The PDK used here is IHP SG13G2 with a modified .lib file: the timing, capacitance and power values were changed, while the .lef, .gds and wire RC files are unchanged. All results below are for the modified .lib, and differ from what the original PDK gives.

$ cat config.mk
export PLATFORM = ihp-sg13g2
export DESIGN_NAME = sm_addsub_pipe_flat
export DESIGN_NICKNAME = d
export VERILOG_FILES = /design/src/rtl/sm_arith_pkg.sv /design/src/rtl/sm_addsub_pipe_if.sv /design/src/rtl/sm_mag_order.sv /design/src/rtl/sm_addsub_pipe.sv /design/src/flat_wrapper.sv
export SDC_FILE = /design/constraint.sdc
export NUM_CORES = 1
export LEC_CHECK = 0
export BUFFER_PORTS_ARGS = -buffer_cell sg13g2_buf_2
export CORE_ASPECT_RATIO = 1.5
export CORE_MARGIN = 20
export CORE_UTILIZATION = 63
export CTS_CLUSTER_DIAMETER = 30
export DETAILED_ROUTE_END_ITERATION = 10
export HOLD_SLACK_MARGIN = 0.05
export LIB_FILES = /design/modified/sg13g2_stdcell_typ_1p20V_25C.lib
export PLACE_DENSITY = 0.88
export SYNTH_ARGS = -nofsm -noshare
export SYNTH_HDL_FRONTEND = slang
export SYNTH_SLANG_ARGS = --single-unit
$ cat constraint.sdc
create_clock -name clk -period 10.19 [get_ports clk]
set_clock_uncertainty 0.15 [all_clocks]
set_input_delay 2.038 -clock clk [delete_from_list [all_inputs] [get_ports clk]]
set_output_delay 2.038 -clock clk [all_outputs]
set_load 0.03 [all_outputs]
$ cat src/rtl/sm_arith_pkg.sv
// sm_arith_pkg: shared constants, op encoding and slice helpers for sign-magnitude arithmetic
package sm_arith_pkg;
    localparam int NW_DEF = 16;
    localparam int SIGN_BIT = NW_DEF;
    localparam logic [NW_DEF:0] SM_ZERO = '0;
    localparam logic [NW_DEF-1:0] MAX_MAG = '1;
    typedef enum logic {OP_ADD = 1'b0, OP_SUB = 1'b1} op_e;
    function automatic logic [NW_DEF-1:0] mag_of(input logic [NW_DEF:0] x);
        return x[NW_DEF-1:0];
    endfunction
    function automatic logic sign_of(input logic [NW_DEF:0] x);
        return x[SIGN_BIT];
    endfunction
endpackage

$ cat src/rtl/sm_addsub_pipe_if.sv
// sm_addsub_pipe_if: operation/result handshake bundle; master drives operations, slave is the pipeline
interface sm_addsub_pipe_if
    import sm_arith_pkg::*;
#(
    parameter int NUMWIDTH = NW_DEF,
    parameter int TAG_W = 8
);
    logic                in_valid;
    logic                in_ready;
    logic [NUMWIDTH:0]   in_a;
    logic [NUMWIDTH:0]   in_b;
    logic                in_sub;
    logic [TAG_W-1:0]    in_tag;
    logic                out_valid;
    logic                out_ready;
    logic [NUMWIDTH:0]   out_sum;
    logic                out_ovf;
    logic [TAG_W-1:0]    out_tag;
    modport master (
        output in_valid, in_a, in_b, in_sub, in_tag, out_ready,
        input  in_ready, out_valid, out_sum, out_ovf, out_tag
    );
    modport slave (
        input  in_valid, in_a, in_b, in_sub, in_tag, out_ready,
        output in_ready, out_valid, out_sum, out_ovf, out_tag
    );
endinterface

$ cat src/rtl/sm_mag_order.sv
// sm_mag_order: orders two magnitudes (big, small) and derives result sign and add/diff kind
module sm_mag_order #(
    parameter int NUMWIDTH = 16
) (
    input  logic [NUMWIDTH-1:0] i_a_mag,
    input  logic [NUMWIDTH-1:0] i_b_mag,
    input  logic                i_a_sgn,
    input  logic                i_b_sgn,
    output logic [NUMWIDTH-1:0] o_big,
    output logic [NUMWIDTH-1:0] o_small,
    output logic                o_sgn,
    output logic                o_is_add
);
    logic w_a_ge;
    // equal magnitudes pick a; a zero difference is normalised downstream
    always_comb begin
        w_a_ge   = i_a_mag >= i_b_mag;
        o_is_add = i_a_sgn == i_b_sgn;
        o_big    = w_a_ge ? i_a_mag : i_b_mag;
        o_small  = w_a_ge ? i_b_mag : i_a_mag;
        o_sgn    = (o_is_add || w_a_ge) ? i_a_sgn : i_b_sgn;
    end
endmodule

$ cat src/rtl/sm_addsub_pipe.sv
// sm_addsub_pipe: 2-stage sign-magnitude add/sub with handshakes; SM_SAT_EN selects saturating overflow
module sm_addsub_pipe
    import sm_arith_pkg::*;
#(
    parameter int NUMWIDTH = NW_DEF,
    parameter int TAG_W = 8,
    parameter int CNT_W = 16
) (
    input  logic               clk,
    input  logic               rst,
    sm_addsub_pipe_if.slave    io,
    input  logic               cnt_clr,
    output logic [CNT_W-1:0]   ovf_cnt
);
    logic                r_s1_valid;
    logic [NUMWIDTH-1:0] r_s1_big;
    logic [NUMWIDTH-1:0] r_s1_small;
    logic                r_s1_sgn;
    logic                r_s1_add;
    logic [TAG_W-1:0]    r_s1_tag;
    logic                r_s2_valid;
    logic [NUMWIDTH:0]   r_out_sum;
    logic                r_out_ovf;
    logic [TAG_W-1:0]    r_out_tag;
    logic [CNT_W-1:0]    r_ovf_cnt;
    logic                w_s1_load;
    logic                w_s2_load;
    logic [NUMWIDTH-1:0] w_a_mag;
    logic [NUMWIDTH-1:0] w_b_mag;
    logic                w_a_sgn;
    logic                w_b_sgn;
    logic [NUMWIDTH-1:0] w_big;
    logic [NUMWIDTH-1:0] w_small;
    logic                w_sgn;
    logic                w_is_add;
    logic [NUMWIDTH:0]   w_sum;
    logic                w_ovf;
    logic [NUMWIDTH-1:0] w_mag;

    assign w_s2_load   = !r_s2_valid || io.out_ready;
    assign w_s1_load   = !r_s1_valid || w_s2_load;
    assign io.in_ready = w_s1_load;
    assign io.out_valid = r_s2_valid;
    assign io.out_sum  = r_out_sum;
    assign io.out_ovf  = r_out_ovf;
    assign io.out_tag  = r_out_tag;
    assign ovf_cnt     = r_ovf_cnt;

    // effective signs; a zero magnitude always counts as positive
    always_comb begin
        w_a_mag = io.in_a[NUMWIDTH-1:0];
        w_b_mag = io.in_b[NUMWIDTH-1:0];
        w_a_sgn = io.in_a[NUMWIDTH] & (|w_a_mag);
        w_b_sgn = (io.in_b[NUMWIDTH] ^ (op_e'(io.in_sub) == OP_SUB)) & (|w_b_mag);
    end

    sm_mag_order #(.NUMWIDTH(NUMWIDTH)) u_order (
        .i_a_mag  (w_a_mag),
        .i_b_mag  (w_b_mag),
        .i_a_sgn  (w_a_sgn),
        .i_b_sgn  (w_b_sgn),
        .o_big    (w_big),
        .o_small  (w_small),
        .o_sgn    (w_sgn),
        .o_is_add (w_is_add)
    );

    // stage 1: capture ordered operands, result sign, op kind and tag
    always_ff @(posedge clk) begin
        if (rst) begin
            r_s1_valid <= 1'b0;
        end else if (w_s1_load) begin
            r_s1_valid <= io.in_valid;
            if (io.in_valid) begin
                r_s1_big   <= w_big;
                r_s1_small <= w_small;
                r_s1_sgn   <= w_sgn;
                r_s1_add   <= w_is_add;
                r_s1_tag   <= io.in_tag;
            end
        end
    end

    // magnitude arithmetic with overflow handling; big >= small so the difference never borrows
    always_comb begin
        w_sum = r_s1_add ? ({1'b0, r_s1_big} + {1'b0, r_s1_small}) : {1'b0, r_s1_big - r_s1_small};
        w_ovf = r_s1_add & w_sum[NUMWIDTH];
`ifdef SM_SAT_EN
        w_mag = w_ovf ? {NUMWIDTH{1'b1}} : w_sum[NUMWIDTH-1:0];
`else
        w_mag = w_sum[NUMWIDTH-1:0];
`endif
    end

    // stage 2: result register feeding the outputs, with -0 folded to +0
    always_ff @(posedge clk) begin
        if (rst) begin
            r_s2_valid <= 1'b0;
            r_out_sum  <= '0;
            r_out_ovf  <= 1'b0;
            r_out_tag  <= '0;
        end else if (w_s2_load) begin
            r_s2_valid <= r_s1_valid;
            if (r_s1_valid) begin
                r_out_sum <= {r_s1_sgn & (|w_mag), w_mag};
                r_out_ovf <= w_ovf;
                r_out_tag <= r_s1_tag;
            end
        end
    end

    // overflow event counter: saturating, clear takes priority over a coincident event
    always_ff @(posedge clk) begin
        if (rst || cnt_clr) begin
            r_ovf_cnt <= '0;
        end else if (r_s2_valid && io.out_ready && r_out_ovf && !(&r_ovf_cnt)) begin
            r_ovf_cnt <= r_ovf_cnt + 1'b1;
        end
    end
endmodule

$ cat src/flat_wrapper.sv
// flat-port wrapper written by rule: the top's interface ports become plain ports
module sm_addsub_pipe_flat import sm_arith_pkg::*;
#(
    parameter int NUMWIDTH = NW_DEF,
    parameter int TAG_W = 8,
    parameter int CNT_W = 16
)
  (clk, rst, cnt_clr, ovf_cnt, io_in_valid, io_in_a, io_in_b, io_in_sub, io_in_tag, io_out_ready, io_in_ready, io_out_valid, io_out_sum, io_out_ovf, io_out_tag);
  sm_addsub_pipe_if #(.NUMWIDTH(NUMWIDTH), .TAG_W(TAG_W)) io_i ();
  input  logic clk;
  input  logic rst;
  input  logic cnt_clr;
  output logic [CNT_W-1:0] ovf_cnt;
  input wire logic [$bits(io_i.in_valid)-1:0] io_in_valid;
  input wire logic [$bits(io_i.in_a)-1:0] io_in_a;
  input wire logic [$bits(io_i.in_b)-1:0] io_in_b;
  input wire logic [$bits(io_i.in_sub)-1:0] io_in_sub;
  input wire logic [$bits(io_i.in_tag)-1:0] io_in_tag;
  input wire logic [$bits(io_i.out_ready)-1:0] io_out_ready;
  output wire logic [$bits(io_i.in_ready)-1:0] io_in_ready;
  output wire logic [$bits(io_i.out_valid)-1:0] io_out_valid;
  output wire logic [$bits(io_i.out_sum)-1:0] io_out_sum;
  output wire logic [$bits(io_i.out_ovf)-1:0] io_out_ovf;
  output wire logic [$bits(io_i.out_tag)-1:0] io_out_tag;
  assign io_i.in_valid = io_in_valid;
  assign io_i.in_a = io_in_a;
  assign io_i.in_b = io_in_b;
  assign io_i.in_sub = io_in_sub;
  assign io_i.in_tag = io_in_tag;
  assign io_i.out_ready = io_out_ready;
  assign io_in_ready = io_i.in_ready;
  assign io_out_valid = io_i.out_valid;
  assign io_out_sum = io_i.out_sum;
  assign io_out_ovf = io_i.out_ovf;
  assign io_out_tag = io_i.out_tag;
  sm_addsub_pipe #(.NUMWIDTH(NUMWIDTH), .TAG_W(TAG_W), .CNT_W(CNT_W)) u_core (.clk(clk), .rst(rst), .io(io_i), .cnt_clr(cnt_clr), .ovf_cnt(ovf_cnt));
endmodule
$ cat ihp-sg13g2_excerpts/config.mk
# Excerpt of ihp-sg13g2/config.mk
# The design's config.mk overrides what is set with ?=.
export DONT_USE_CELLS += \
sg13g2_lgcp_1 \
sg13g2_sighold \
sg13g2_slgcp_1 \
sg13g2_dfrbp_2
export CORE_MARGIN ?= 17.5
export PLACE_DENSITY ?= 0.65
export MIN_ROUTING_LAYER    ?= Metal2
export MAX_ROUTING_LAYER    ?= Metal5
$ cat ihp-sg13g2_excerpts/tech.lef
# Excerpt of ihp-sg13g2/lef/sg13g2_tech.lef
LAYER Metal1
  TYPE ROUTING ;
  DIRECTION HORIZONTAL ;
  PITCH 0.42 ;
  WIDTH 0.16 ;
END Metal1
LAYER Metal2
  TYPE ROUTING ;
  DIRECTION VERTICAL ;
  PITCH 0.48 ;
  WIDTH 0.20 ;
END Metal2
LAYER Metal3
  TYPE ROUTING ;
  DIRECTION HORIZONTAL ;
  PITCH 0.42 ;
  WIDTH 0.20 ;
END Metal3
LAYER Metal4
  TYPE ROUTING ;
  DIRECTION VERTICAL ;
  PITCH 0.48 ;
  WIDTH 0.20 ;
END Metal4
LAYER Metal5
  TYPE ROUTING ;
  DIRECTION HORIZONTAL ;
  PITCH 0.42 ;
  WIDTH 0.20 ;
END Metal5
# Excerpt of ihp-sg13g2/lef/sg13g2_stdcell.lef
SITE CoreSite
  CLASS CORE ;
  SIZE 0.48 BY 3.78 ;
END CoreSite
$ cat ihp-sg13g2_excerpts/setRC.tcl
# Excerpt of ihp-sg13g2/setRC.tcl
# Resistance in kohm and capacitance in pF, per um of wire. Final timing uses extracted values instead.
set_layer_rc -layer Metal2 -resistance 2.53519E-03 -capacitance 1.69121E-04
set_layer_rc -layer Metal3 -resistance 1.54329E-03 -capacitance 1.82832E-04
set_layer_rc -layer Metal4 -resistance 6.31424E-04 -capacitance 1.66454E-04
set_layer_rc -layer Metal5 -resistance 6.84051E-04 -capacitance 8.57431E-05
set_wire_rc -signal -resistance 2.07259E-03 -capacitance 1.73072E-04
set_wire_rc -clock -resistance 2.48603E-03 -capacitance 1.44812E-04
$ cat ihp-sg13g2_excerpts/modified/cells.lib
/* Modified .lib (not the original IHP SG13G2 values) */
/* An excerpt, not the whole library; the values are the modified ones that the flow read. It holds,
   for a selection of cell families, the type with the most total area after synthesis (run 1). It
   also covers part of the worst setup path after synthesis (run 1). Some of that path's arcs have
   their delay table, with only the index points near the path's slews and loads. Further tables are
   examples, with their first few index points only. Everything else is left out. */
/* /design/modified/sg13g2_stdcell_typ_1p20V_25C.lib (modified) */
library (sg13g2_stdcell_typ_1p20V_25C) {
  delay_model : table_lookup;
  capacitive_load_unit (1,pf);
  leakage_power_unit : "1pW";
  time_unit : "1ns";
  voltage_unit : "1V";
  nom_voltage : 1.2;
  power_lut_template (POWER_7x7ds1) {
    variable_1 : input_transition_time;
    variable_2 : total_output_net_capacitance;
  }
  lu_table_template (TIMING_DELAY_7x7ds1) {
    variable_1 : input_net_transition;
    variable_2 : total_output_net_capacitance;
  }
  power_lut_template (passive_POWER_7x1ds1) {
    variable_1 : input_transition_time;
  }
  cell (sg13g2_a21oi_1) {
    area : 9.072;
    cell_leakage_power : 82.4234;
    pin (Y) {
      direction : "output";
      function : "!((A1*A2)+B1)";
      timing () {
        related_pin : "A1";
        timing_sense : negative_unate;
        timing_type : combinational;
        cell_rise (TIMING_DELAY_7x7ds1) {
          index_1 ("0.0186, 0.0966, 0.174");
          index_2 ("0.001, 0.0234, 0.039");
          values ( \
            "0.0811546, 0.309156, 0.464913", \
            "0.125681, 0.36531, 0.521801", \
            "0.150054, 0.412522, 0.571004" \
          );
        }
      }
      internal_power () {
        related_pin : "B1";
        rise_power (POWER_7x7ds1) {
          index_1 ("0.0186, 0.0966, 0.174");
          index_2 ("0.001, 0.0234, 0.039");
          values ( \
            "0.00114649, 0.00137523, 0.00135413", \
            "0.0011161, 0.00124801, 0.00127256", \
            "0.00119482, 0.00120887, 0.00123929" \
          );
        }
      }
    }
    pin (A1) {
      direction : "input";
      capacitance : 0.00265225;
      rise_capacitance : 0.00262761;
      fall_capacitance : 0.00267689;
    }
    pin (A2) {
      direction : "input";
      capacitance : 0.00268355;
      rise_capacitance : 0.00272432;
      fall_capacitance : 0.00264278;
    }
    pin (B1) {
      direction : "input";
      capacitance : 0.0025329;
      rise_capacitance : 0.00259494;
      fall_capacitance : 0.00247086;
    }
  }
  cell (sg13g2_and2_1) {
    area : 9.072;
    cell_leakage_power : 152.747;
    pin (X) {
      direction : "output";
      function : "(A*B)";
      timing () {
        related_pin : "A";
        timing_sense : positive_unate;
        timing_type : combinational;
        cell_rise (TIMING_DELAY_7x7ds1) {
          index_1 ("0.0186, 0.0966, 0.174");
          index_2 ("0.001, 0.0234, 0.039");
          values ( \
            "0.134584, 0.274216, 0.362934", \
            "0.199929, 0.341537, 0.4301", \
            "0.24281, 0.386096, 0.475117" \
          );
        }
      }
    }
    pin (A) {
      direction : "input";
      capacitance : 0.00266969;
      rise_capacitance : 0.00267159;
      fall_capacitance : 0.00266778;
    }
    pin (B) {
      direction : "input";
      capacitance : 0.00266293;
      rise_capacitance : 0.00271897;
      fall_capacitance : 0.00260688;
    }
  }
  cell (sg13g2_buf_1) {
    area : 7.2576;
    cell_leakage_power : 110.317;
    pin (X) {
      direction : "output";
      function : "A";
      timing () {
        related_pin : "A";
        timing_sense : positive_unate;
        timing_type : combinational;
        cell_fall (TIMING_DELAY_7x7ds1) {
          index_1 ("0.0186, 0.0966, 0.174");
          index_2 ("0.0234, 0.039");
          values ( \
            "0.151047, 0.199884", \
            "0.19899, 0.247919", \
            "0.22885, 0.277931" \
          );
        }
      }
    }
    pin (A) {
      direction : "input";
      capacitance : 0.00255763;
      rise_capacitance : 0.00259078;
      fall_capacitance : 0.00252448;
    }
  }
  cell (sg13g2_dfrbpq_1) {
    area : 48.9888;
    cell_leakage_power : 336.941;
    pin (Q) {
      direction : "output";
      function : "IQ";
      timing () {
        related_pin : "CLK";
        timing_sense : non_unate;
        timing_type : rising_edge;
        cell_rise (TIMING_DELAY_7x7ds1) {
          index_1 ("0.0186, 0.0966, 0.174");
          index_2 ("0.001, 0.0234, 0.039");
          values ( \
            "0.323566, 0.458621, 0.548285", \
            "0.401338, 0.537583, 0.627487", \
            "0.454473, 0.590467, 0.680349" \
          );
        }
      }
    }
    pin (CLK) {
      direction : "input";
      capacitance : 0.00310204;
      rise_capacitance : 0.00332567;
      fall_capacitance : 0.00284114;
      internal_power () {
        rise_power (passive_POWER_7x1ds1) {
          index_1 ("0.0186, 0.0966, 0.174");
          values ( \
            "0.00706995, 0.00682272, 0.00683962" \
          );
        }
      }
    }
    pin (D) {
      direction : "input";
      capacitance : 0.00158997;
      rise_capacitance : 0.00157867;
      fall_capacitance : 0.00160129;
    }
    pin (RESET_B) {
      direction : "input";
      capacitance : 0.00569706;
      rise_capacitance : 0.00570818;
      fall_capacitance : 0.00568779;
    }
    ff (IQ,IQN) {
      clear : "RESET_B'";
      clocked_on : "CLK";
      next_state : "D";
    }
  }
  cell (sg13g2_inv_1) {
    area : 5.4432;
    cell_leakage_power : 72.4537;
    pin (Y) {
      direction : "output";
      function : "!(A)";
      timing () {
        related_pin : "A";
        timing_sense : negative_unate;
        timing_type : combinational;
        cell_rise (TIMING_DELAY_7x7ds1) {
          index_1 ("0.0186, 0.0966, 0.174");
          index_2 ("0.001, 0.0234, 0.039");
          values ( \
            "0.0312583, 0.129043, 0.194768", \
            "0.0605468, 0.193616, 0.26196", \
            "0.0751781, 0.244766, 0.32108" \
          );
        }
      }
    }
    pin (A) {
      direction : "input";
      capacitance : 0.00263805;
      rise_capacitance : 0.00268566;
      fall_capacitance : 0.00259045;
    }
  }
  cell (sg13g2_mux2_1) {
    area : 18.144;
    cell_leakage_power : 231.559;
    pin (X) {
      direction : "output";
      function : "(!S*A0)+(S*A1)";
      timing () {
        related_pin : "A0";
        timing_sense : positive_unate;
        timing_type : combinational;
        cell_rise (TIMING_DELAY_7x7ds1) {
          index_1 ("0.0186, 0.0966, 0.174");
          index_2 ("0.001, 0.0234");
          values ( \
            "0.0940926, 0.1782", \
            "0.136389, 0.220893", \
            "0.165171, 0.250739" \
          );
        }
      }
      internal_power () {
        related_pin : "S";
        rise_power (POWER_7x7ds1) {
          index_1 ("0.0186, 0.0966");
          index_2 ("0.001, 0.0234, 0.039");
          values ( \
            "0.00499222, 0.00520155, 0.00521668", \
            "0.00494199, 0.0051407, 0.00517282" \
          );
        }
      }
    }
    pin (A0) {
      direction : "input";
      capacitance : 0.00330885;
      rise_capacitance : 0.00335938;
      fall_capacitance : 0.00325832;
    }
    pin (A1) {
      direction : "input";
      capacitance : 0.00343269;
      rise_capacitance : 0.00348301;
      fall_capacitance : 0.00338236;
    }
    pin (S) {
      direction : "input";
      capacitance : 0.00600987;
      rise_capacitance : 0.00606494;
      fall_capacitance : 0.0059548;
    }
  }
  cell (sg13g2_nand2_1) {
    area : 7.2576;
    cell_leakage_power : 72.3086;
    pin (Y) {
      direction : "output";
      function : "!(A*B)";
    }
    pin (A) {
      direction : "input";
      capacitance : 0.00251076;
      rise_capacitance : 0.00254705;
      fall_capacitance : 0.00247447;
    }
    pin (B) {
      direction : "input";
      capacitance : 0.00259096;
      rise_capacitance : 0.00269355;
      fall_capacitance : 0.00248837;
    }
  }
  cell (sg13g2_nand2b_1) {
    area : 9.072;
    pin (Y) {
      direction : "output";
      function : "!(!A_N*B)";
      timing () {
        related_pin : "A_N";
        timing_sense : positive_unate;
        timing_type : combinational;
        cell_fall (TIMING_DELAY_7x7ds1) {
          index_1 ("0.0186, 0.0966");
          index_2 ("0.001, 0.0234");
          values ( \
            "0.0927224, 0.234855", \
            "0.14039, 0.283401" \
          );
        }
      }
    }
    pin (A_N) {
      direction : "input";
      capacitance : 0.0019507;
      rise_capacitance : 0.00197673;
      fall_capacitance : 0.00192467;
    }
    pin (B) {
      direction : "input";
      capacitance : 0.00263207;
      rise_capacitance : 0.00273503;
      fall_capacitance : 0.00252912;
    }
  }
  cell (sg13g2_nor2_1) {
    area : 7.2576;
    cell_leakage_power : 71.3142;
    pin (Y) {
      direction : "output";
      function : "!(A+B)";
      timing () {
        related_pin : "A";
        timing_sense : negative_unate;
        timing_type : combinational;
        cell_rise (TIMING_DELAY_7x7ds1) {
          index_1 ("0.0186, 0.0966, 0.174");
          index_2 ("0.001, 0.0234, 0.039");
          values ( \
            "0.0620829, 0.255917, 0.38879", \
            "0.0971037, 0.301979, 0.435299", \
            "0.116133, 0.34217, 0.47719" \
          );
        }
      }
    }
    pin (A) {
      direction : "input";
      capacitance : 0.00273661;
      rise_capacitance : 0.00271096;
      fall_capacitance : 0.00276226;
    }
    pin (B) {
      direction : "input";
      capacitance : 0.00262715;
      rise_capacitance : 0.00269349;
      fall_capacitance : 0.00256081;
    }
  }
  cell (sg13g2_o21ai_1) {
    area : 9.072;
    cell_leakage_power : 74.7176;
    pin (Y) {
      direction : "output";
      function : "!((A1+A2)*B1)";
      timing () {
        related_pin : "A1";
        timing_sense : negative_unate;
        timing_type : combinational;
        cell_rise (TIMING_DELAY_7x7ds1) {
          index_1 ("0.0186, 0.0966, 0.174");
          index_2 ("0.001, 0.0234");
          values ( \
            "0.0815466, 0.272825", \
            "0.116325, 0.312359", \
            "0.138938, 0.346193" \
          );
        }
      }
    }
    pin (A1) {
      direction : "input";
      capacitance : 0.00300068;
      rise_capacitance : 0.00308312;
      fall_capacitance : 0.00291824;
    }
    pin (A2) {
      direction : "input";
      capacitance : 0.00297313;
      rise_capacitance : 0.00313951;
      fall_capacitance : 0.00280676;
    }
    pin (B1) {
      direction : "input";
      capacitance : 0.00285657;
      rise_capacitance : 0.00293666;
      fall_capacitance : 0.00277648;
    }
  }
  cell (sg13g2_or2_1) {
    area : 9.072;
    cell_leakage_power : 82.7244;
    pin (X) {
      direction : "output";
      function : "(A+B)";
      timing () {
        related_pin : "B";
        timing_sense : positive_unate;
        timing_type : combinational;
        cell_fall (TIMING_DELAY_7x7ds1) {
          index_1 ("0.0966, 0.174");
          index_2 ("0.001, 0.0234");
          values ( \
            "0.181685, 0.282776", \
            "0.216593, 0.320018" \
          );
        }
      }
    }
    pin (A) {
      direction : "input";
      capacitance : 0.00244406;
      rise_capacitance : 0.00243471;
      fall_capacitance : 0.00245341;
    }
    pin (B) {
      direction : "input";
      capacitance : 0.00227415;
      rise_capacitance : 0.00232547;
      fall_capacitance : 0.00222282;
    }
  }
  cell (sg13g2_tiehi) {
    area : 7.2576;
    cell_leakage_power : 38.9043;
    pin (L_HI) {
      direction : "output";
      function : "1";
    }
  }
  cell (sg13g2_xnor2_1) {
    area : 14.5152;
    cell_leakage_power : 134.389;
    pin (Y) {
      direction : "output";
      function : "!(A^B)";
      timing () {
        related_pin : "A";
        timing_sense : non_unate;
        timing_type : combinational;
        cell_rise (TIMING_DELAY_7x7ds1) {
          index_1 ("0.0186, 0.0966");
          index_2 ("0.001, 0.0234");
          values ( \
            "0.0766985, 0.262845", \
            "0.115532, 0.308202" \
          );
        }
      }
    }
    pin (A) {
      direction : "input";
      capacitance : 0.00719589;
      rise_capacitance : 0.00723837;
      fall_capacitance : 0.00715341;
    }
    pin (B) {
      direction : "input";
      capacitance : 0.00651304;
      rise_capacitance : 0.0065403;
      fall_capacitance : 0.00648577;
    }
  }
}
The following results are with the modified .lib, not the original.
After elaboration in Yosys (flattened, before gate mapping)
Cells that the tools add are included.
{ "classes": {"n_eq_ne": 1, "n_reduce_logical": 16, "addsub": 3, "order_cmp": 1, "muxes": 4, "n_bitwise": 6} }
{ "ops": {"columns": ["operator", "count"], "rows": [
  ["OR reduction 16 bit", 3],
  ["two-way mux 16 bit", 2],
  ["adder 16 x 16 -> 17 bit", 1],
  ["two-way mux 17 bit", 1],
  ["adder 16 x 1 -> 16 bit, second input constant", 1],
  [">= comparator 16 bit", 1],
  ["AND reduction 16 bit", 1],
  ["subtractor 16 bit", 1],
  ["AND 1 bit", 4],
  ["logical OR 1 bit", 4],
  ["logical AND 1 bit", 3],
  ["zero test 1 bit", 3],
  ["AND reduction 3 bit", 1],
  ["AND reduction 2 bit", 1],
  ["== test 1 bit", 1],
  ["two-way mux 1 bit", 1],
  ["inverter 1 bit", 1],
  ["bitwise XOR 1 bit", 1]
]} }
{ "word_totals": {"output_inout_bits": 44, "ff_bits": 86, "inputBits": 48, "wordCells": 42} }

Longest topological paths before layout
Gate-level depths: netlist (run 1).
{ "depth": {"word_depth": 5, "ltp_mapped": 15, "ltp_nobuf": 12} }

Cells and area by module
Synthesis (run 1) repeated with hierarchy kept, for this count alone.
{ "hier_totals": {"hier_cells": 703, "area_unflattened_um2": 10893.2} }
{ "by_module_without_submodules": {"columns": ["mod", "cells_each", "seq_area_each_um2", "n_inst", "area_per_inst_um2"], "rows": [
  ["sm_addsub_pipe", 612, 4213.0, 1, 9684.9],
  ["sm_mag_order", 91, 0.0, 1, 1208.3]
]} }

Worst setup path before layout (run 1)
No wires, ideal clock.
{ "synth_path": {"path_type": "in2out", "startpoint": "input io_out_ready", "endpoint": "output io_in_ready", "n_path_buf": 1, "slack_ps": 5397, "path_stages": 3, "arrival_ps": 2605, "cell_sequence": "nand2b_1 or2_1 buf_1"} }
{ "synth_between": {"elab_chain_len": 2} }
{ "synth_lines": {"columns": ["item", "line", "rtl"], "rows": [
  ["start: declaration", "flat_wrapper.sv:19", "input wire logic [$bits(io_i.out_ready)-1:0] io_out_ready;"],
  ["logical OR 1 bit", "sm_addsub_pipe.sv:40", "assign w_s2_load = !r_s2_valid || io.out_ready;"],
  ["logical OR 1 bit", "sm_addsub_pipe.sv:41", "assign w_s1_load = !r_s1_valid || w_s2_load;"],
  ["end: declaration", "flat_wrapper.sv:20", "output wire logic [$bits(io_i.in_ready)-1:0] io_in_ready;"]
]} }
No other way between the ends.

Worst setup path after layout (run 1)
{ "layout_path": {"startpoint": "input io_in_b[0]", "endpoint": "register u_core.r_s1_big[2]"} }
{ "layout_between": {"elab_chain_len": 2} }
{ "layout_lines": {"columns": ["item", "line", "rtl"], "rows": [
  ["start: declaration", "flat_wrapper.sv:16", "input wire logic [$bits(io_i.in_b)-1:0] io_in_b;"],
  [">= comparator 16 bit", "sm_mag_order.sv:17", "w_a_ge = i_a_mag >= i_b_mag;"],
  ["two-way mux 16 bit", "sm_mag_order.sv:19", "o_big = w_a_ge ? i_a_mag : i_b_mag;"],
  ["end signal: assignment", "sm_addsub_pipe.sv:75", "r_s1_big <= w_big;"],
  ["end: declaration", "sm_addsub_pipe.sv:16", "logic [NUMWIDTH-1:0] r_s1_big;"]
]} }
No other way between the ends.
A chain may end at the register's enable or synchronous reset.

Cells and area after synthesis (run 1), for the excerpt's cell types
{ "synth_cell_usage": {"columns": ["cell", "count", "area_um2"], "rows": [
  ["dfrbpq_1", 86, 4213.0],
  ["a21oi_1", 83, 753.0],
  ["mux2_1", 32, 580.6],
  ["nor2_1", 77, 558.8],
  ["nand2_1", 69, 500.8],
  ["o21ai_1", 41, 372.0],
  ["xnor2_1", 24, 348.4],
  ["and2_1", 28, 254.0],
  ["buf_1", 34, 246.8],
  ["inv_1", 40, 217.7],
  ["nand2b_1", 23, 208.7],
  ["or2_1", 9, 81.6],
  ["tiehi", 1, 7.3],
  ["other types (23)", 205, 2478.1],
  ["all cells", 752, 10820.7]
]} }

Worst setup path after synthesis (run 1), arc by arc
No wires, ideal clock.
{ "synth_launch": {"path_type": "in2out", "port_arrival_ns": 2.0380} }
{ "synth_path_arcs": {"columns": ["cell", "pins", "edge_in_out", "in_slew_ns", "load_cap_pF", "arc_delay_ns"], "rows": [
  ["nand2b_1", "A_N to Y", "fall to fall", 0.0000, 0.0100, 0.1381],
  ["or2_1", "B to X", "fall to fall", 0.1557, 0.0025, 0.2153],
  ["buf_1", "A to X", "fall to fall", 0.0468, 0.0377, 0.2132]
]} }
{ "synth_path_end": {"arrival_ns": 2.6047, "required_time_ns": 8.0020, "slack_ns": 5.3973} }

The following results are with the modified .lib, not the original.
==> impl_metrics.prom, run 1 <==
# TYPE chip_impl_metric gauge
chip_impl_metric{name="ys_seq_elements",unit=""} 86
chip_impl_metric{name="tightestPinTransition",unit="ps"} 571
chip_impl_metric{name="globalRoutemetal4Util",unit="%"} 1.37
chip_impl_metric{name="fin_setup_tns",unit="ps"} 0
chip_impl_metric{name="initial_core_util",unit="%"} 65.5
chip_impl_metric{name="synth_cell_type_count",unit=""} 36
chip_impl_metric{name="io_pins",unit=""} 92
chip_impl_info{name="start_kind",value="input port"} 1
chip_impl_metric{name="drt_wl_total",unit="um"} 22800
chip_impl_metric{name="grt_start_max_net_pins",unit=""} 17
chip_impl_info{name="timing.critical_path.to_type",value="register"} 1
chip_impl_metric{name="cts-buffers-inserted",unit=""} 17
chip_impl_metric{name="cellPowerDensity",unit="mW/mm2"} 68.3
chip_impl_metric{name="floorplan.die_area",unit="mm2"} 0.0295
chip_impl_metric{name="share_of_layout_cells_above_drive_strength_1",unit="%"} 13.2
chip_impl_metric{name="insertion_delay",unit="ps"} 460
chip_impl_info{name="crit_path_cell_trace",value="buf_2 -> nor2b_1 -> o21ai_1 -> a22oi_1 -> o21ai_1 -> nand4_1 -> nand4_1 -> nand4_1 -> nand3b_1 -> nand2_1 -> nand2_1 -> buf_1 -> buf_1 -> a221oi_1 -> a21oi_1"} 1
chip_impl_info{name="crit_path_top_delay_cell",value="sg13g2_nand3b_1"} 1
chip_impl_metric{name="ys_warn_count",unit=""} 1
chip_impl_metric{name="grt_pass1_wl",unit="um"} 36700
chip_impl_metric{name="synthesized_cell_area",unit="mm2"} 0.0108
chip_impl_metric{name="cellLeakagePower",unit="nW"} 237
chip_impl_metric{name="detail-route-antenna-nets",unit=""} 0
chip_impl_metric{name="drc_errors",unit=""} 0
chip_impl_metric{name="chipWidth",unit="um"} 147
chip_impl_metric{name="postSynthCellCount",unit=""} 752
chip_impl_metric{name="clk_transition_reported_paths",unit="ps"} 50
chip_impl_metric{name="place.port_buffers",unit=""} 91
chip_impl_metric{name="whs_path_depth",unit=""} 1
chip_impl_info{name="rsz0062_at_grt",value="false"} 1
chip_impl_metric{name="timing.slew.headroom",unit="%"} 77.2
chip_impl_metric{name="cap_viol_max_count",unit=""} 0
chip_impl_metric{name="post_synth_xor_area_fraction",unit="%"} 5.77
chip_impl_info{name="dominantRegCellSynth",value="sg13g2_dfrbpq_1"} 1
chip_impl_metric{name="timing.final.crit_period",unit="ps"} 5710
chip_impl_info{name="clock_tree.root_cell",value="sg13g2_buf_8"} 1
chip_impl_metric{name="pins_over_their_fanout_limit",unit=""} 1
chip_impl_metric{name="finalNetCount",unit=""} 988
chip_impl_info{name="synth_comb_area_leader",value="simple AND/OR/NAND/NOR gates"} 1
chip_impl_metric{name="irDropWorstVdd",unit="uV"} 1620
chip_impl_metric{name="ff2ff_path_depth",unit=""} 13
chip_impl_metric{name="gr-usage-metal3",unit="%"} 14.4
chip_impl_metric{name="vias",unit=""} 6078
chip_impl_metric{name="largest_driver_fanout_on_the_critical_path",unit=""} 8
chip_impl_metric{name="hold_buffers",unit=""} 0
chip_impl_metric{name="final_min_period_over_clock_period",unit="%"} 56.0
chip_impl_metric{name="hold_violations",unit=""} 0
chip_impl_metric{name="post_drt_via_cell_ratio",unit=""} 6.41
chip_impl_info{name="grt.busiest_layer",value="Metal2"} 1
chip_impl_metric{name="hpwlAfterDp",unit="um"} 17800
chip_impl_metric{name="worst-endpoint-arrival",unit="ps"} 5720
chip_impl_info{name="run_status",value="finished with violations"} 1
chip_impl_metric{name="grt_overflow",unit=""} 0
chip_impl_metric{name="post_cts_resized",unit=""} 0
chip_impl_metric{name="die_height",unit="um"} 201
chip_impl_metric{name="floorplan.tapcells",unit=""} 0
chip_impl_metric{name="core",unit="mm2"} 0.0165
chip_impl_metric{name="share_of_the_core_filled_with_cells",unit="%"} 78.0
chip_impl_metric{name="tritoncts_num_sinks",unit=""} 86
chip_impl_metric{name="drt_pre_antenna_iters",unit=""} 5
chip_impl_metric{name="routabilityCongestion",unit=""} 0.578
chip_impl_metric{name="timing.fmax",unit="MHz"} 175
chip_impl_metric{name="cts_htree_levels",unit=""} 4
chip_impl_metric{name="final_max_slew_viol_count",unit=""} 0
chip_impl_metric{name="critPathMaxStageDelay",unit="ps"} 470
chip_impl_metric{name="grt_pass1_vias",unit=""} 5725
chip_impl_metric{name="global_route.usage.total",unit="%"} 10.7
chip_impl_info{name="worstSetupPathType",value="in -> reg"} 1
chip_impl_metric{name="compound_gate_portion_of_the_synthesized_area",unit="%"} 17.5
chip_impl_metric{name="grt_antenna_before_repair",unit=""} 0
chip_impl_metric{name="synth_simple_gate_area_share",unit="%"} 25.2
chip_impl_info{name="library_cell_appearing_most_often_on_the_critical_path",value="sg13g2_nand4_1"} 1
chip_impl_metric{name="cts-root-to-sink-buffers",unit=""} 2
chip_impl_info{name="failed_checks",value="max-fanout violations"} 1
chip_impl_metric{name="timing.final.setup_violations",unit=""} 0
chip_impl_metric{name="initialDrtViolationCount",unit=""} 594
chip_impl_metric{name="yosys-mux-area-fraction",unit="%"} 5.37
chip_impl_metric{name="synth.yosys.seq_area_share",unit="%"} 38.9
chip_impl_metric{name="cts_setup_buffers",unit=""} 0
chip_impl_info{name="timing.hold.worst.class",value="reg -> reg"} 1
chip_impl_metric{name="worst-endpoint-required",unit="ps"} 10200
chip_impl_metric{name="row_count",unit=""} 41
chip_impl_metric{name="post_synthesis_mean_instance_area",unit="um2"} 14.4
chip_impl_metric{name="reg2reg_slack",unit="ps"} 5710
chip_impl_metric{name="global_route_track_usage_on_metal2",unit="%"} 29.3
chip_impl_metric{name="total_power",unit="mW"} 0.880
chip_impl_metric{name="drt-wirelength-per-cell",unit="um"} 24.0
chip_impl_metric{name="layout-area-overhead-vs-synth",unit="%"} 19.1
chip_impl_metric{name="antennaDiodeCount",unit=""} 0
chip_impl_info{name="clock_tree_from_tritoncts",value="built"} 1
## cell type report
type                            count  area, um2
Sequential cell                    86       4210
Tie cell                           86        624
Timing Repair Buffer              138       1170
Clock buffer                       27        840
Inverter                           41        225
Multi-Input combinational cell    570       5820
Fill cell                         690       3630
## sequential cells by signal (all words and copies together), names as in the netlist
signal               flops
u_core.io.out_sum       17
u_core.ovf_cnt          16
u_core.r_s1_big         16
u_core.r_s1_small       16
u_core.io.out_tag        8
u_core.r_s1_tag          8
u_core.io.out_ovf        1
u_core.io.out_valid      1
u_core.r_s1_add          1
u_core.r_s1_sgn          1
u_core.r_s1_valid        1
## final timing paths
kind,end,from
max reg2reg,u_core.io.out_sum[16]$_SDFFE_PP0P_,u_core.r_s1_big[0]$_DFFE_PP_
min reg2reg,u_core.r_s1_tag[6]$_DFFE_PP_,u_core.r_s1_tag[6]$_DFFE_PP_
min,u_core.r_s1_tag[6]$_DFFE_PP_,u_core.r_s1_tag[6]$_DFFE_PP_
max,u_core.r_s1_big[2]$_DFFE_PP_,io_in_b[0]
## power by group
group          switching, mW  internal (mW)  total [mW]
Sequential            0.0258          0.322       0.348
Combinational          0.171         0.0704       0.242
Clock                  0.117          0.173       0.291
## worst max-delay path, delay by kind of cell
family,cells,cell delay (ps)
AO/OA/AOI/OAI,5,940
buffers and inverters,3,700
AND/OR/NAND/NOR,7,2020
## cell usage after synthesis (2+ instances only)
cell type | number | share of area, %
sg13g2_nor4_1 | 12 | 1.2
sg13g2_buf_8 | 5 | 1.1
sg13g2_buf_4 | 4 | 0.54
sg13g2_dfrbpq_1 | 86 | 39
sg13g2_xor2_1 | 19 | 2.5
sg13g2_mux2_1 | 32 | 5.4
sg13g2_or3_1 | 3 | 0.35
sg13g2_nor2b_1 | 18 | 1.5
sg13g2_buf_2 | 10 | 0.84
sg13g2_xnor2_1 | 24 | 3.2
sg13g2_nand3b_1 | 5 | 0.59
sg13g2_inv_1 | 40 | 2.0
sg13g2_a221oi_1 | 38 | 5.1
sg13g2_o21ai_1 | 41 | 3.4
sg13g2_or2_1 | 9 | 0.75
sg13g2_nor2_1 | 77 | 5.2
sg13g2_nor3_1 | 12 | 1.0
sg13g2_nand3_1 | 32 | 2.7
sg13g2_nand4_1 | 17 | 1.7
sg13g2_and3_1 | 4 | 0.47
sg13g2_a22oi_1 | 9 | 0.90
sg13g2_a21oi_1 | 83 | 7.0
sg13g2_nand2b_1 | 23 | 1.9
sg13g2_nor2b_2 | 2 | 0.23
sg13g2_nand2_1 | 69 | 4.6
sg13g2_a21o_1 | 8 | 0.94
sg13g2_buf_1 | 34 | 2.3
sg13g2_and2_1 | 28 | 2.3
## through the flow
step           setup slack, ps  cell area [um2]  instances  hold slack (ps)
6_report                  4480            12900        948              460
5_1_grt                   4120            12900        948              493
4_1_cts                   4630            12900        948              453
3_5_place_dp              4130            12000        921              424
3_3_place_gp              4350            12000        921              404
2_1_floorplan             5400            11400        837              398
## placed cells by master (no fill, tap or decap), drive strengths merged
master	synthesis	layout
a21o	8	8
a21oi	84	84
a221oi	38	38
a22oi	9	9
and2	28	28
and3	4	4
buf	54	165
dfrbpq	86	86
inv	41	41
mux2	32	32
nand2	70	70
nand2b	24	24
nand3	32	32
nand3b	5	5
nand4	17	17
nor2	77	77
nor2b	20	20
nor3	12	12
nor4	13	13
o21ai	41	41
or2	9	9
or3	3	3
or4	1	1
tiehi	1	86
xnor2	24	24
xor2	19	19
## cells by family (layout without fill, tap and decap cells)
kind of cell | after synthesis | after routing
and+or+nand+nor | 315 | 315
AOI/OAI and AO/OA | 180 | 180
buffers and inverters | 95 | 206
DFF | 86 | 86
xor gates and xnor gates | 43 | 43
muxes | 32 | 32
other | 1 | 86
## per-layer routing
| metal | vias to the layer above | wire (um) |
|---|---|---|
| Metal1 | 2980 | - |
| Metal2 | 2707 | 11400 |
| Metal3 | 382 | 8990 |
| Metal4 | 9 | 2380 |
| Metal5 | - | 35 |
Note: power is estimated with default switching activity, not from simulation.
==> inputs of run 2 (changes only) <==
--- a/config.mk
+++ b/config.mk
@@ -8,12 +8,12 @@
 export BUFFER_PORTS_ARGS = -buffer_cell sg13g2_buf_2
 export CORE_ASPECT_RATIO = 1.5
 export CORE_MARGIN = 20
-export CORE_UTILIZATION = 63
+export CORE_UTILIZATION = 59
 export CTS_CLUSTER_DIAMETER = 30
 export DETAILED_ROUTE_END_ITERATION = 10
 export HOLD_SLACK_MARGIN = 0.05
 export LIB_FILES = /design/modified/sg13g2_stdcell_typ_1p20V_25C.lib
-export PLACE_DENSITY = 0.88
+export PLACE_DENSITY = 0.83
 export SYNTH_ARGS = -nofsm -noshare
 export SYNTH_HDL_FRONTEND = slang
 export SYNTH_SLANG_ARGS = --single-unit
==> constraint.sdc (replaced) <==
create_clock -name clk -period 5.4 [get_ports clk]
set_clock_uncertainty 0.15 [all_clocks]
set_input_delay 1.08 -clock clk [delete_from_list [all_inputs] [get_ports clk]]
set_output_delay 1.08 -clock clk [all_outputs]
set_load 0.03 [all_outputs]
The following results are with the modified .lib, not the original.
==> impl_metrics.prom, run 2 (synthesis gave the netlist of run 1 again) <==
# TYPE chip_impl_metric gauge
chip_impl_info{name="min-delay-start",value="u_core.r_s1_big[6]$_DFFE_PP_"} 1
chip_impl_info{name="timing.critical_path.to_type",value="register"} 1
chip_impl_metric{name="timing.final.setup_violations",unit=""} 0
chip_impl_metric{name="initialDrtViolationCount",unit=""} 491
chip_impl_metric{name="tightestPinTransition",unit="ps"} 643
chip_impl_info{name="mostFrequentLayoutCell",value="sg13g2_buf_2"} 1
chip_impl_metric{name="hold_violations",unit=""} 0
chip_impl_metric{name="irDropWorstVdd",unit="uV"} 3010
chip_impl_metric{name="cellLeakagePower",unit="nW"} 289
chip_impl_metric{name="total_power",unit="mW"} 1.65
chip_impl_metric{name="grt_overflow",unit=""} 0
chip_impl_info{name="top_signal_layer_used",value="Metal5"} 1
chip_impl_metric{name="post_dp_area",unit="mm2"} 0.0121
chip_impl_metric{name="fin_setup_tns",unit="ps"} 0
chip_impl_info{name="crit_path_start",value="u_core.r_s1_big[0]$_DFFE_PP_"} 1
chip_impl_metric{name="worst-endpoint-required",unit="ps"} 5440
chip_impl_info{name="clock_tree_from_tritoncts",value="built"} 1
chip_impl_metric{name="timing.final.ws_setup",unit="ps"} 836
chip_impl_info{name="clock_tree.root_cell",value="sg13g2_buf_8"} 1
chip_impl_metric{name="chipWidth",unit="um"} 151
chip_impl_metric{name="grt_start_max_net_pins",unit=""} 17
chip_impl_metric{name="cts-root-to-sink-buffers",unit=""} 2
chip_impl_info{name="timing.hold.worst.class",value="reg -> reg"} 1
chip_impl_metric{name="largest_driver_fanout_on_the_critical_path",unit=""} 8
chip_impl_metric{name="drt-wirelength-per-cell",unit="um"} 23.8
chip_impl_metric{name="cellPowerDensity",unit="mW/mm2"} 128
chip_impl_metric{name="timing.slew.headroom",unit="%"} 74.3
chip_impl_metric{name="row_count",unit=""} 43
chip_impl_metric{name="grt_pass1_vias",unit=""} 5616
chip_impl_metric{name="io_pins",unit=""} 92
chip_impl_metric{name="cts_htree_levels",unit=""} 4
chip_impl_metric{name="grt_antenna_before_repair",unit=""} 0
chip_impl_metric{name="drt_pre_antenna_iters",unit=""} 5
chip_impl_metric{name="global_route.usage.total",unit="%"} 9.98
chip_impl_metric{name="drt_wl_total",unit="um"} 22600
chip_impl_metric{name="layout-area-overhead-vs-synth",unit="%"} 19.2
chip_impl_metric{name="pre_cts_ws",unit="ps"} 449
chip_impl_metric{name="metal2Wirelength",unit="um"} 11600
chip_impl_metric{name="share_of_the_core_filled_with_cells",unit="%"} 71.9
chip_impl_metric{name="timing.fmax",unit="MHz"} 219
chip_impl_metric{name="post_cts_resized",unit=""} 0
chip_impl_info{name="worstSetupPathType",value="reg -> reg"} 1
chip_impl_metric{name="cts_setup_buffers",unit=""} 0
chip_impl_metric{name="antennaDiodeCount",unit=""} 0
chip_impl_info{name="failed_checks",value="max-fanout violations"} 1
chip_impl_metric{name="insertion_delay",unit="ps"} 460
chip_impl_metric{name="pins_over_their_fanout_limit",unit=""} 1
chip_impl_metric{name="cts-buffers-inserted",unit=""} 17
chip_impl_metric{name="seq_area",unit="mm2"} 0.00421
chip_impl_metric{name="grt_pass1_wl",unit="um"} 35500
chip_impl_info{name="start_kind",value="register"} 1
chip_impl_metric{name="holdWs",unit="ps"} 449
chip_impl_metric{name="die_height",unit="um"} 206
chip_impl_info{name="rsz0062_at_grt",value="false"} 1
chip_impl_metric{name="timing.final.crit_period",unit="ps"} 4560
chip_impl_metric{name="floorplan.tapcells",unit=""} 0
chip_impl_metric{name="multi_input_comb_area",unit="mm2"} 0.00582
chip_impl_metric{name="hold_buffers",unit=""} 0
chip_impl_metric{name="finish.instance_area",unit="mm2"} 0.0129
chip_impl_metric{name="finalNetCount",unit=""} 990
chip_impl_metric{name="routabilityCongestion",unit=""} 0.550
chip_impl_metric{name="tritoncts_num_sinks",unit=""} 86
chip_impl_metric{name="place.port_buffers",unit=""} 91
chip_impl_metric{name="share_of_layout_cells_above_drive_strength_1",unit="%"} 13.3
chip_impl_info{name="timing.rr.start",value="u_core.r_s1_big[0]$_DFFE_PP_"} 1
chip_impl_info{name="final_cell_mix",value="102 x sg13g2_buf_2, 86 x sg13g2_dfrbpq_1, 86 x sg13g2_tiehi, 83 x sg13g2_a21oi_1, 77 x sg13g2_nor2_1"} 1
chip_impl_metric{name="final_min_period_over_clock_period",unit="%"} 84.5
chip_impl_metric{name="placedCellCount",unit=""} 923
chip_impl_info{name="run_status",value="finished with violations"} 1
chip_impl_metric{name="largest_register_ffs",unit=""} 17
chip_impl_metric{name="hpwlAfterDp",unit="um"} 17800
chip_impl_metric{name="post_drt_via_cell_ratio",unit=""} 6.19
chip_impl_metric{name="cap_viol_max_count",unit=""} 0
chip_impl_metric{name="metal3WireLength",unit="um"} 9200
chip_impl_metric{name="n_fill_cell",unit=""} 854
chip_impl_metric{name="clk_transition_reported_paths",unit="ps"} 50
chip_impl_metric{name="wl_metal4",unit="um"} 1820
chip_impl_metric{name="drc_errors",unit=""} 0
chip_impl_metric{name="core",unit="mm2"} 0.0179
chip_impl_metric{name="worst-endpoint-arrival",unit="ps"} 4600
chip_impl_metric{name="floorplan.die_area",unit="mm2"} 0.0310
chip_impl_metric{name="final_max_slew_viol_count",unit=""} 0
chip_impl_metric{name="initial_core_util",unit="%"} 60.3
chip_impl_metric{name="layout.cells.non_filler",unit=""} 950
chip_impl_metric{name="detail-route-antenna-nets",unit=""} 0
chip_impl_metric{name="vias",unit=""} 5882
-- run 2: cell types whose count changed in the layout (fill, tap and decap cells not counted) --
cell | previous run | this run
sg13g2_buf_2 | 101 | 102
sg13g2_buf_1 | 47 | 48
-- run 2: layout make-up --
type	count	share of cell area (%)
clock buffer	27	6.51
inverter	41	1.74
multi-input combinational	570	45.1
sequential	86	32.7
tie	86	4.84
timing repair buffer	140	9.17
-- run 2: critical path, stage by stage, from the launching register on --
cell	delay (ps)
sg13g2_dfrbpq_1	430
sg13g2_buf_1	280
sg13g2_and3_1	380
sg13g2_a221oi_1	340
sg13g2_and2_1	320
sg13g2_o21ai_1	420
sg13g2_nand2_2	180
sg13g2_o21ai_1	270
sg13g2_a21oi_1	250
sg13g2_xnor2_1	200
sg13g2_nor4_1	340
sg13g2_nand4_1	310
sg13g2_nor4_2	270
sg13g2_o21ai_1	140
-- run 2: where the power goes --
group,switching [mW],internal (mW),total [mW]
Combinational,0.323,0.133,0.456
Sequential,0.0456,0.608,0.654
Clock,0.218,0.327,0.545
-- run 2: final timing paths --
path | end | depth (start not counted) | slack (ps)
hold reg to reg | u_core.r_s1_big[6]$_DFFE_PP_ | 1 | 450
setup / recovery | u_core.io.out_sum[16]$_SDFFE_PP0P_ | 13 | 840
hold / removal | u_core.r_s1_big[6]$_DFFE_PP_ | 1 | 450
setup reg to reg | u_core.io.out_sum[16]$_SDFFE_PP0P_ | 13 | 840
-- run 2: layer usage --
| metal | vias up | global-route usage (%) |
|---|---|---|
| Metal1 | 2988 | - |
| Metal2 | 2603 | 26.1 |
| Metal3 | 289 | 13.8 |
| Metal4 | 2 | 1.42 |
| Metal5 | - | 0 |
